File: src/rtl/fft_pkg.sv
// Shared constants, FSM encoding and pipeline entry type
// for the 64-point DIF FFT twiddle sequencer.
package fft_pkg;

    localparam int FFT_N = 64;
    localparam int LOG2N = 6;
    localparam int NBFLY = 32;
    localparam int TW_W  = 5;

    localparam logic [TW_W-1:0] E_NEGJ = 5'd16;

    typedef enum logic [1:0] {
        S_IDLE,
        S_RUN,
        S_DRAIN
    } state_t;

    typedef struct packed {
        logic            vld;
        logic [TW_W-1:0] e;
        logic            one;
        logic            negj;
        logic            s5;
        logic            last;
    } tw_ent_t;

    // Twiddle exponent of butterfly b in stage s: keep the
    // low (5-s) index bits and scale them up by 2^s.
    function automatic logic [TW_W-1:0] tw_exp(
        input logic [2:0]      s,
        input logic [TW_W-1:0] b
    );
        logic [TW_W-1:0] j;
        j = b & 5'((6'd32 >> s) - 6'd1);
        return 5'(j << s);
    endfunction

endpackage

File: src/rtl/fft_twiddle_sched_if.sv
// Control/twiddle bundle between the frame controller and
// the twiddle sequencer.
interface fft_twiddle_sched_if;

    logic       start;
    logic       valid;
    logic       abort;
    logic       busy;
    logic [2:0] stage;
    logic [4:0] bfly;
    logic       issue_vld;
    logic [4:0] tw_addr;
    logic       tw_vld;
    logic       tw_one;
    logic       tw_negj;
    logic       stage_last;
    logic       done;

    modport master (
        output start, valid, abort,
        input  busy, stage, bfly, issue_vld, tw_addr,
        input  tw_vld, tw_one, tw_negj, stage_last, done
    );

    modport slave (
        input  start, valid, abort,
        output busy, stage, bfly, issue_vld, tw_addr,
        output tw_vld, tw_one, tw_negj, stage_last, done
    );

endinterface

File: src/rtl/fft_tw_pipe.sv
// DLY-deep shift register of twiddle entries; flush clears
// every stage so aborted work never reaches the butterfly.
module fft_tw_pipe
    import fft_pkg::*;
#(
    parameter int DLY = 1
) (
    input  logic    clk,
    input  logic    rst,
    input  logic    i_flush,
    input  tw_ent_t i_d,
    output tw_ent_t o_q
);

    tw_ent_t r_q [DLY];

    // Shift every cycle; bubbles enter as all-zero entries.
    always_ff @(posedge clk or posedge rst) begin
        if (rst) begin
            for (int i = 0; i < DLY; i++) r_q[i] <= '0;
        end else if (i_flush) begin
            for (int i = 0; i < DLY; i++) r_q[i] <= '0;
        end else begin
            r_q[0] <= i_d;
            for (int i = 1; i < DLY; i++) r_q[i] <= r_q[i-1];
        end
    end

    assign o_q = r_q[DLY-1];

endmodule

File: src/rtl/fft_twiddle_sched.sv
// Butterfly/twiddle sequencer: walks 6 stages x 32 butterflies
// and emits twiddle address/flags aligned to bank read data.
module fft_twiddle_sched
    import fft_pkg::*;
#(
    parameter int LOG2N = 6,
    parameter int DLY   = 1
) (
    input  logic                clk,
    input  logic                rst,
    fft_twiddle_sched_if.slave  bus
);

    state_t     r_state;
    state_t     w_next;
    logic [2:0] r_stage;
    logic [4:0] r_bfly;
    logic       w_issue;
    logic       w_s_end;
    logic       w_b_end;
    logic       w_done;
    tw_ent_t    w_ent;
    tw_ent_t    w_out;

    assign w_s_end = (r_stage == 3'(LOG2N - 1));
    assign w_b_end = (r_bfly == 5'(NBFLY - 1));
    assign w_done  = w_out.vld & w_out.last;

    // State register.
    always_ff @(posedge clk or posedge rst) begin
        if (rst) r_state <= S_IDLE;
        else     r_state <= w_next;
    end

    // Next state and issue decision; abort overrides all.
    always_comb begin
        w_next  = r_state;
        w_issue = 1'b0;
        unique case (r_state)
            S_IDLE: begin
                if (bus.start) w_next = S_RUN;
            end
            S_RUN: begin
                w_issue = bus.valid;
                if (bus.valid && w_s_end && w_b_end)
                    w_next = S_DRAIN;
            end
            S_DRAIN: begin
                if (w_done) w_next = S_IDLE;
            end
            default: w_next = S_IDLE;
        endcase
        if (bus.abort) w_next = S_IDLE;
    end

    // Stage/butterfly counters; they wrap to 0 after the last issue.
    always_ff @(posedge clk or posedge rst) begin
        if (rst) begin
            r_stage <= '0;
            r_bfly  <= '0;
        end else if (bus.abort) begin
            r_stage <= '0;
            r_bfly  <= '0;
        end else if (w_issue) begin
            if (w_b_end) begin
                r_bfly  <= '0;
                r_stage <= w_s_end ? 3'd0 : r_stage + 3'd1;
            end else begin
                r_bfly  <= r_bfly + 5'd1;
            end
        end
    end

    // Twiddle entry for the butterfly issued this cycle.
    always_comb begin
        w_ent = '0;
        if (w_issue) begin
            w_ent.vld  = 1'b1;
            w_ent.e    = tw_exp(r_stage, r_bfly);
            w_ent.one  = (w_ent.e == '0);
            w_ent.negj = (w_ent.e == E_NEGJ);
            w_ent.s5   = w_s_end;
            w_ent.last = w_s_end & w_b_end;
        end
    end

    fft_tw_pipe #(
        .DLY (DLY)
    ) u_pipe (
        .clk     (clk),
        .rst     (rst),
        .i_flush (bus.abort),
        .i_d     (w_ent),
        .o_q     (w_out)
    );

    assign bus.busy       = (r_state != S_IDLE);
    assign bus.stage      = r_stage;
    assign bus.bfly       = r_bfly;
    assign bus.issue_vld  = w_issue;
    assign bus.tw_vld     = w_out.vld;
    assign bus.tw_addr    = w_out.e & {TW_W{w_out.vld}};
    assign bus.tw_one     = w_out.one & w_out.vld;
    assign bus.tw_negj    = w_out.negj & w_out.vld;
    assign bus.stage_last = w_out.s5 & w_out.vld;
    assign bus.done       = w_done;

endmodule

File: src/flat_wrapper.sv
// flat-port wrapper written by rule: the top's interface ports become plain ports
module fft_twiddle_sched_flat import fft_pkg::*;
#(
    parameter int LOG2N = 6,
    parameter int DLY   = 1
)
  (clk, rst, bus_start, bus_valid, bus_abort, bus_busy, bus_stage, bus_bfly, bus_issue_vld, bus_tw_addr, bus_tw_vld, bus_tw_one, bus_tw_negj, bus_stage_last, bus_done);
  fft_twiddle_sched_if bus_i ();
  input  logic clk;
  input  logic rst;
  input wire logic [$bits(bus_i.start)-1:0] bus_start;
  input wire logic [$bits(bus_i.valid)-1:0] bus_valid;
  input wire logic [$bits(bus_i.abort)-1:0] bus_abort;
  output wire logic [$bits(bus_i.busy)-1:0] bus_busy;
  output wire logic [$bits(bus_i.stage)-1:0] bus_stage;
  output wire logic [$bits(bus_i.bfly)-1:0] bus_bfly;
  output wire logic [$bits(bus_i.issue_vld)-1:0] bus_issue_vld;
  output wire logic [$bits(bus_i.tw_addr)-1:0] bus_tw_addr;
  output wire logic [$bits(bus_i.tw_vld)-1:0] bus_tw_vld;
  output wire logic [$bits(bus_i.tw_one)-1:0] bus_tw_one;
  output wire logic [$bits(bus_i.tw_negj)-1:0] bus_tw_negj;
  output wire logic [$bits(bus_i.stage_last)-1:0] bus_stage_last;
  output wire logic [$bits(bus_i.done)-1:0] bus_done;
  assign bus_i.start = bus_start;
  assign bus_i.valid = bus_valid;
  assign bus_i.abort = bus_abort;
  assign bus_busy = bus_i.busy;
  assign bus_stage = bus_i.stage;
  assign bus_bfly = bus_i.bfly;
  assign bus_issue_vld = bus_i.issue_vld;
  assign bus_tw_addr = bus_i.tw_addr;
  assign bus_tw_vld = bus_i.tw_vld;
  assign bus_tw_one = bus_i.tw_one;
  assign bus_tw_negj = bus_i.tw_negj;
  assign bus_stage_last = bus_i.stage_last;
  assign bus_done = bus_i.done;
  fft_twiddle_sched #(.LOG2N(LOG2N), .DLY(DLY)) u_core (.clk(clk), .rst(rst), .bus(bus_i));
endmodule
File: config.mk
export PLATFORM = asap7
export DESIGN_NAME = fft_twiddle_sched_flat
export DESIGN_NICKNAME = d
export VERILOG_FILES = /design/src/rtl/fft_pkg.sv /design/src/rtl/fft_twiddle_sched_if.sv /design/src/rtl/fft_tw_pipe.sv /design/src/rtl/fft_twiddle_sched.sv /design/src/flat_wrapper.sv
export SDC_FILE = /design/constraint.sdc
export NUM_CORES = 1
export LEC_CHECK = 0
export ABC_AREA = 1
export BUFFER_PORTS_ARGS = -buffer_cell BUFx2_ASAP7_75t_R
export CAP_MARGIN = 30
export CELL_PAD_IN_SITES_DETAIL_PLACEMENT = 0
export CELL_PAD_IN_SITES_GLOBAL_PLACEMENT = 2
export CORE_MARGIN = 0.75
export CORE_UTILIZATION = 42
export CORNER = BC
export CTS_BUF_LIST = BUFx2_ASAP7_75t_R BUFx4_ASAP7_75t_R BUFx8_ASAP7_75t_R
export CTS_CLUSTER_SIZE = 10
export DETAILED_ROUTE_END_ITERATION = 16
export GPL_ROUTABILITY_DRIVEN = 0
export PLACE_DENSITY_LB_ADDON = 0.15
export REMOVE_ABC_BUFFERS = 1
export SYNTH_ARGS = -nofsm -noshare
export SYNTH_HDL_FRONTEND = slang
export SYNTH_SLANG_ARGS = --single-unit
File: constraint.sdc
# times in ps, capacitances in fF
create_clock -name clk -period 450 [get_ports clk]
set_input_delay 90 -clock clk [delete_from_list [all_inputs] [get_ports clk]]
set_output_delay 90 -clock clk [all_outputs]
set_load 1 [all_outputs]
==> metrics.md, run 1 <==
| Metric | Value |
|---|---|
| Top cells by count, synth | `NOR2x1, DFFASRHQNx1, OAI21x1` |
| GR peak layer | `M2` |
| Pin count of the biggest net entering global routing | `21` |
| DR iter-0 viols | `16` |
| Setup violators final | `0` |
| Total power | `0.147 mW` |
| I/O Buffers | `24` |
| Hold buffers post-CTS | `0` |
| Primary FF master, synth | `DFFASRHQNx1` |
| DRC | `0` |
| Crit start category | `register` |
| Routed WL | `311 um` |
| Antenna Nets Post-Route | `0` |
| Worst Path Arrival | `179 ps` |
| Via count | `1,236` |
| RSZ-0062 raised after global routing | `false` |
| Syn. warnings | `1` |
| Row count | `25` |
| CP Capture Type | `output pin` |
| Min-delay worst type | `register to register` |
| Global-route wire length before repair | `522 um` |
| Root Buffer | `BUFx2` |
| Clock Skew | `2.31 ps` |
| Status | `finished, final reports clean` |
| Async set-reset flop share out of synthesis | `1.00` |
| Total gr overflow | `0` |
| CP Class | `register to output pin` |
| Clock transition at path regs | `24 ps` |
| Fmax | `3710 MHz` |
| Area Overhead vs Synth | `17.4%` |
| Yosys top cell area share | `0.383` |
| Synthesized cell area | `19.8 sq um` |
| Final Cycle Share | `0.598` |
| Library cells used by synthesis | `29` |
| Core area | `45.9 sq um` |
| Skew-Pair Late Insertion Delay | `34 ps` |
| Initial cell density of the core | `0.430` |
| Vias per cell | `5.35` |
| Largest cells by area after synthesis | `DFFASRHQNx1, OAI21x1, NOR2x1` |
| Relative slew slack | `0.611` |
| Maximum vdd drop | `1120 uV` |
| Most frequent cell after synthesis | `NOR2x1` |
| Register area | `7.58 sq um` |
| Total power density per cell area | `6340 nW/um^2` |
| Synth Register Bits | `20` |
| Worst Path Required | `360 ps` |
| DR WL/cell | `1.35 um` |
| Multi-input gate area | `10.1 sq um` |
| H-tree depth | `1` |
| TritonCTS clock tree | `done` |
| Worst slew pin tran | `124 ps` |
| Clk sinks | `20` |
| Vias in the first global route | `1,180` |
| Setup bufs post-CTS | `0` |
| Area after DPL | `23.0 sq um` |
| CTS Buffer Depth | `2` |
| Final Cell Area | `23.2 sq um` |
| Register area share after synthesis | `0.383` |
| Die height | `8.36 um` |
| FILL cells | `275` |
| Cell taking the most area after synthesis | `DFFASRHQNx1` |
| Die Width | `8.36 um` |
| M4 Use GR | `0.0194` |
| Setup TNS | `0 ps` |
| Share of post-route cells with drive strength above 1 | `0.326` |
| Cells after Synth | `141` |
| CTS Buf Count | `3` |
| Fin nets | `188` |
| Drt pass-1 iters | `3` |
| Fin crit period | `269 ps` |
| Pins over their slew limit | `0` |
| Ant. Diodes | `0` |
| M2 Use GR | `0.126` |
| # resized after CTS | `0` |
| Half-perimeter wire length after placement | `256 um` |
| Max-capacitance violation count | `0` |
| Final hold violation count | `0` |
| Syn avg cell area | `0.140 sq um` |
| Crit Path Max Fanout | `12` |
| GRT Overall Usage | `0.0605` |
| M3 usage | `0.122` |
| P_leak | `10.8 nW` |
| IO Count | `25` |
| Full die area | `69.9 sq um` |
[layer usage]
layer | up-vias | wire [um]
M7 | - | 0
M3 | 41 | 155
M2 | 676 | 116
M5 | 0 | 14
M1 | 504 | -
M4 | 15 | 25
M6 | 0 | 0
[layout by cell type (no fill, tap or decap), types with 5 or more instances in the layout]
master / count
BUFx2: 27
NOR2x1: 21
DFFASRHQNx1: 20
TIEHIx1: 20
OAI21x1: 16
NAND2x1: 14
INVx1: 8
INVx2: 7
NAND2x2: 5
AO21x1: 5
AOI21x1: 5
[layout make-up]
type,count,area share
Clock buffer,3,0.00942
Inverter,21,0.0534
Timing Repair Buffer,24,0.0754
Multi-Input combinational cell,93,0.435
Tie cell,20,0.0377
Sequential cell,20,0.327
Tap cell,50,0.0628
[report_power, final]
| group | internal [mW] | leakage [nW] | total (mW) | switching [mW] |
|---|---|---|---|---|
| Combinational | 0.0224 | 8.63 | 0.0602 | 0.0378 |
| Sequential | 0.0457 | 2.04 | 0.0580 | 0.0123 |
| Clock | 0.00915 | 0.130 | 0.0289 | 0.0197 |
[logic make-up (layout without fill, tap and decap cells)]
logic type | after synthesis | in the layout | synth area share
AOI/OAI and AO/OA | 31 | 31 | 0.178
xor gates and xnor gates | 2 | 2 | 0.0162
buffers and inverters | 27 | 48 | 0.104
DFF | 20 | 20 | 0.383
other | 1 | 20 | 0.00221
and+or+nand+nor | 60 | 60 | 0.316
[metrics by stage]
| stage | hold slack, ps | cells | utilization | setup slack, ps |
|---|---|---|---|---|
| floorplan | 55.9 | 154 | - | 248 |
| global placement | 55.7 | 228 | 0.501 | 215 |
| detailed placement | 56.4 | 228 | 0.501 | 214 |
| CTS | 56.8 | 231 | 0.505 | 180 |
| global route | 59.5 | 231 | 0.505 | 173 |
| finish | 56.3 | 231 | 0.505 | 181 |
[sequential cells by signal (all words and copies together) (netlist names)]
register,count
u_core.r_state,2
u_core.bus.stage,3
u_core.bus.bfly,5
u_core.u_pipe.o_q,10
[worst max-delay path, cell delays in order (launching register included)]
cell and delay (ps):
DFFASRHQNx1 89, INVx3 34, BUFx2 21
[final timing paths]
kind	from	endpoint	slack (ps)	cells after the start
min reg2reg	u_core.u_pipe.o_q[0]	u_core.r_state[1]	56	3
max	u_core.bus.stage[0]	bus_stage[0]	181	2
max in group asynchronous	rst	u_core.bus.bfly[2]	347	2
min	u_core.u_pipe.o_q[0]	u_core.r_state[1]	56	3
min in group asynchronous	rst	u_core.r_state[1]	83	2
max reg2reg	u_core.bus.stage[0]	u_core.u_pipe.o_q[2]	242	6
Note: power is estimated with default switching activity, not from simulation.
==> run 2: changes to the inputs <==
Settings changed: ABC_AREA 1 to 0, CORE_UTILIZATION 42 to 33.
Clock period 450 ps to 235 ps, I/O delays scaled along.
==> run 2 against run 1 <==
- via count shrank 10%
- synthesized cell count fell by 19%
- clock-buffer cell count did not move
- sequential cell count is the same
- register-to-register slack lost 200 ps
- area after synthesis shrank 20%
- sequential share of layout area increased by 5.8 points
- die area is 1.7% higher
- critical path type unchanged
- critical endpoint is now bus_issue_vld
- largest power group is now sequential cells
==> metrics.md, run 2 <==
| Metric | Value |
|---|---|
| Status | `finished, final reports clean` |
| Final Cycle Share | `0.887` |
| Slowest stage delay, CP | `56 ps (-33 ps)` |
| Synthesized-area fraction occupied by adder cells | `0 (unchanged)` |
| Synthesized cell area | `15.8 sq um (-20%)` |
| TritonCTS clock tree | `done` |
| Area after DPL | `19.5 sq um (-15%)` |
| Full die area | `71.1 sq um (+1.7%)` |
| Pins over their slew limit | `0 (unchanged)` |
| Crit Path Max Fanout | `5 (-7)` |
| Die Width | `8.43 um (+0.84%)` |
| Vias per cell | `5.40 (+0.89%)` |
| Crit start category | `register` |
| Fmax | `4800 MHz` |
| Antenna Nets Post-Route | `0 (unchanged)` |
| Synth Register Bits | `20 (unchanged)` |
| CTS Buf Count | `3 (unchanged)` |
| Setup violators final | `0 (unchanged)` |
| Main combinational cell family by area after synthesis | `simple AND/OR/NAND/NOR gates` |
| Ant. Diodes | `0 (unchanged)` |
| Setup TNS | `0 ps (unchanged)` |
| Max FFs per register | `10 (unchanged)` |
| Die height | `8.43 um (+0.84%)` |
| Share of post-route cells with drive strength above 1 | `0.353 (+0.0266)` |
| Syn avg cell area | `0.139 sq um (-0.85%)` |
| Worst Path Arrival | `161 ps (-18 ps)` |
| Clk sinks | `20 (unchanged)` |
| Clock Skew | `2.39 ps (+0.0773 ps)` |
| CTS Buffer Depth | `2 (unchanged)` |
| Skew-Pair Late Insertion Delay | `34 ps (about the same)` |
| Total gr overflow | `0 (unchanged)` |
| Largest cells by area after synthesis | `DFFASRHQNx1, NOR2x1, AND2x2` |
| Final hold violation count | `0 (unchanged)` |
| Cells after Synth | `114 (-19%)` |
| Most frequent cell after synthesis | `DFFASRHQNx1` |
| XOR/XNOR share of the synthesized area | `0 (-0.0162)` |
| Crit path max-delay family | `flip-flops` |
| CP Class | `register to output pin` |
| M4 WL post-DR | `23 um (-8.0%)` |
| Root Buffer | `BUFx2` |
| Total power density per cell area | `7790 nW/um^2 (+23%)` |
| WP buf/inv | `3 (+1)` |
| Syn. warnings | `1 (unchanged)` |
| Pin count of the biggest net entering global routing | `21 (unchanged)` |
| Register area share after synthesis | `0.478 (+0.0949)` |
| Hold Worst Slack | `33.6 ps (-22.7 ps)` |
| DR iter-0 viols | `13 (-3)` |
| H-tree depth | `1 (unchanged)` |
| Simple-Gate Fraction of Synth Area | `0.286 (-0.0295)` |
| Relative slew slack | `0.620 (+0.00825)` |
| Worst path slowest cell | `DFFASRHQNx1` |
| R2R Setup Slk | `46 ps (-196 ps)` |
| Core area | `46.7 sq um (+1.6%)` |
| Yosys top cell area share | `0.478 (+0.0949)` |
| Drt pass-1 iters | `2 (-1)` |
| Initial cell density of the core | `0.340 (-0.0908)` |
| Global-route wire length before repair | `465 um (-11%)` |
| Primary FF master, synth | `DFFASRHQNx1` |
| P_leak | `9.15 nW (-15%)` |
| Vias in the first global route | `1,060 (-10%)` |
| IO Count | `25 (unchanged)` |
| Commonest non-fill, non-tap cells in the layout | `BUFx2, DFFASRHQNx1, TIEHIx1` |
| Row count | `25 (unchanged)` |
| CP Capture Type | `output pin` |
| Top cells by count, synth | `DFFASRHQNx1, NOR2x1, INVx1` |
| Max-capacitance violation count | `0 (unchanged)` |
| Setup bufs post-CTS | `0 (unchanged)` |
| Post-layout util | `0.423 (-0.0826)` |
| Library cells used by synthesis | `29 (unchanged)` |
| Fin nets | `163 (-13%)` |
| DR WL/cell | `1.37 um (+2.0%)` |
| Async set-reset flop share out of synthesis | `1.00 (unchanged)` |
| Cell taking the most area after synthesis | `DFFASRHQNx1` |
| Fin crit period | `208 ps` |
| Routed WL | `283 um (-9.0%)` |
| I/O Buffers | `24 (unchanged)` |
| # resized after CTS | `0 (unchanged)` |
| Total power | `0.154 mW (+4.4%)` |
| Clock transition at path regs | `24 ps (about the same)` |
| Area Overhead vs Synth | `24.5%` |
| Compound-gate portion of the synthesized area | `0.156 (-0.0221)` |
| GRT Overall Usage | `0.0523 (-0.00821)` |
| Via count | `1,112 (-10%)` |
| DRC | `0 (unchanged)` |
| Min-delay worst type | `input port to register` |
| RSZ-0062 raised after global routing | `false` |
| Hold buffers post-CTS | `0 (unchanged)` |
| Most common cell after layout, fill and taps aside | `BUFx2` |
| CP Cell Sequence | `INVx1 > OR3x1 > INVx2 > BUFx2` |
| Half-perimeter wire length after placement | `223 um (-13%)` |
| Maximum vdd drop | `1740 uV (+55%)` |
| Final Cell Area | `19.7 sq um (-15%)` |
| Worst Path Required | `188 ps (-172 ps)` |
| Routed length on M3 | `135 um (-13%)` |
| M2 WL | `114 um (-1.7%)` |
| Worst slew pin tran | `122 ps (-2.64 ps)` |
## run 2: layer usage
| metal | global-route usage | vias up | part of all wire |
|---|---|---|---|
| M3 | 0.104 | 43 | 0.48 |
| M1 | - | 444 | - |
| M6 | 0 | 0 | 0 |
| M7 | 0 | - | 0 |
| M4 | 0.0138 | 16 | 0.081 |
| M5 | 0.0196 | 0 | 0.035 |
| M2 | 0.117 | 609 | 0.40 |
## run 2: tightest hold or removal path, cell delays in order
cell and delay, ps:
BUFx2 14, INVx3 8, AND3x1 12
## run 2: stage by stage
step / setup slack, ps / cells
after floorplan: 62.2 / 129
after detailed placement: 43.4 / 203
after global placement: 45.4 / 203
after CTS: 26.1 / 206
after global routing: 19.6 / 206
final: 26.5 / 206
## run 2: cell families after synthesis
group | Yosys count
flops | 20
compound gates | 24
buf+inv | 20
other cells | 1
simple gates | 49
## run 2: worst paths after layout
check	startpoint	end	cells after the start
hold reg to reg	u_core.r_state[1]	u_core.r_state[0]	1
setup / recovery	u_core.r_state[1]	bus_issue_vld	4
hold / removal	bus_abort	u_core.bus.bfly[4]	3
setup reg to reg	u_core.r_state[0]	u_core.bus.bfly[1]	5
max in group asynchronous	rst	u_core.r_state[1]	2
min in group asynchronous	rst	u_core.u_pipe.o_q[1]	2
## run 2: power by group
group / total (mW) / switching (mW) / internal (mW) / leakage (nW)
clock: 0.0552 / 0.0377 / 0.0175 / 0.130
sequential: 0.0761 / 0.00317 / 0.0729 / 2.01
combinational: 0.0223 / 0.0139 / 0.00843 / 7.02
## run 2: cell type report
cell class / instances / area, sq um
inverters: 16 / 0.831
fillers: 266 / 26.9
repair buffers: 24 / 1.75
multi-input cells: 73 / 7.01
clock buffers: 3 / 0.219
flip-flops and latches: 20 / 7.58
well taps: 50 / 1.46
tie cells: 20 / 0.875
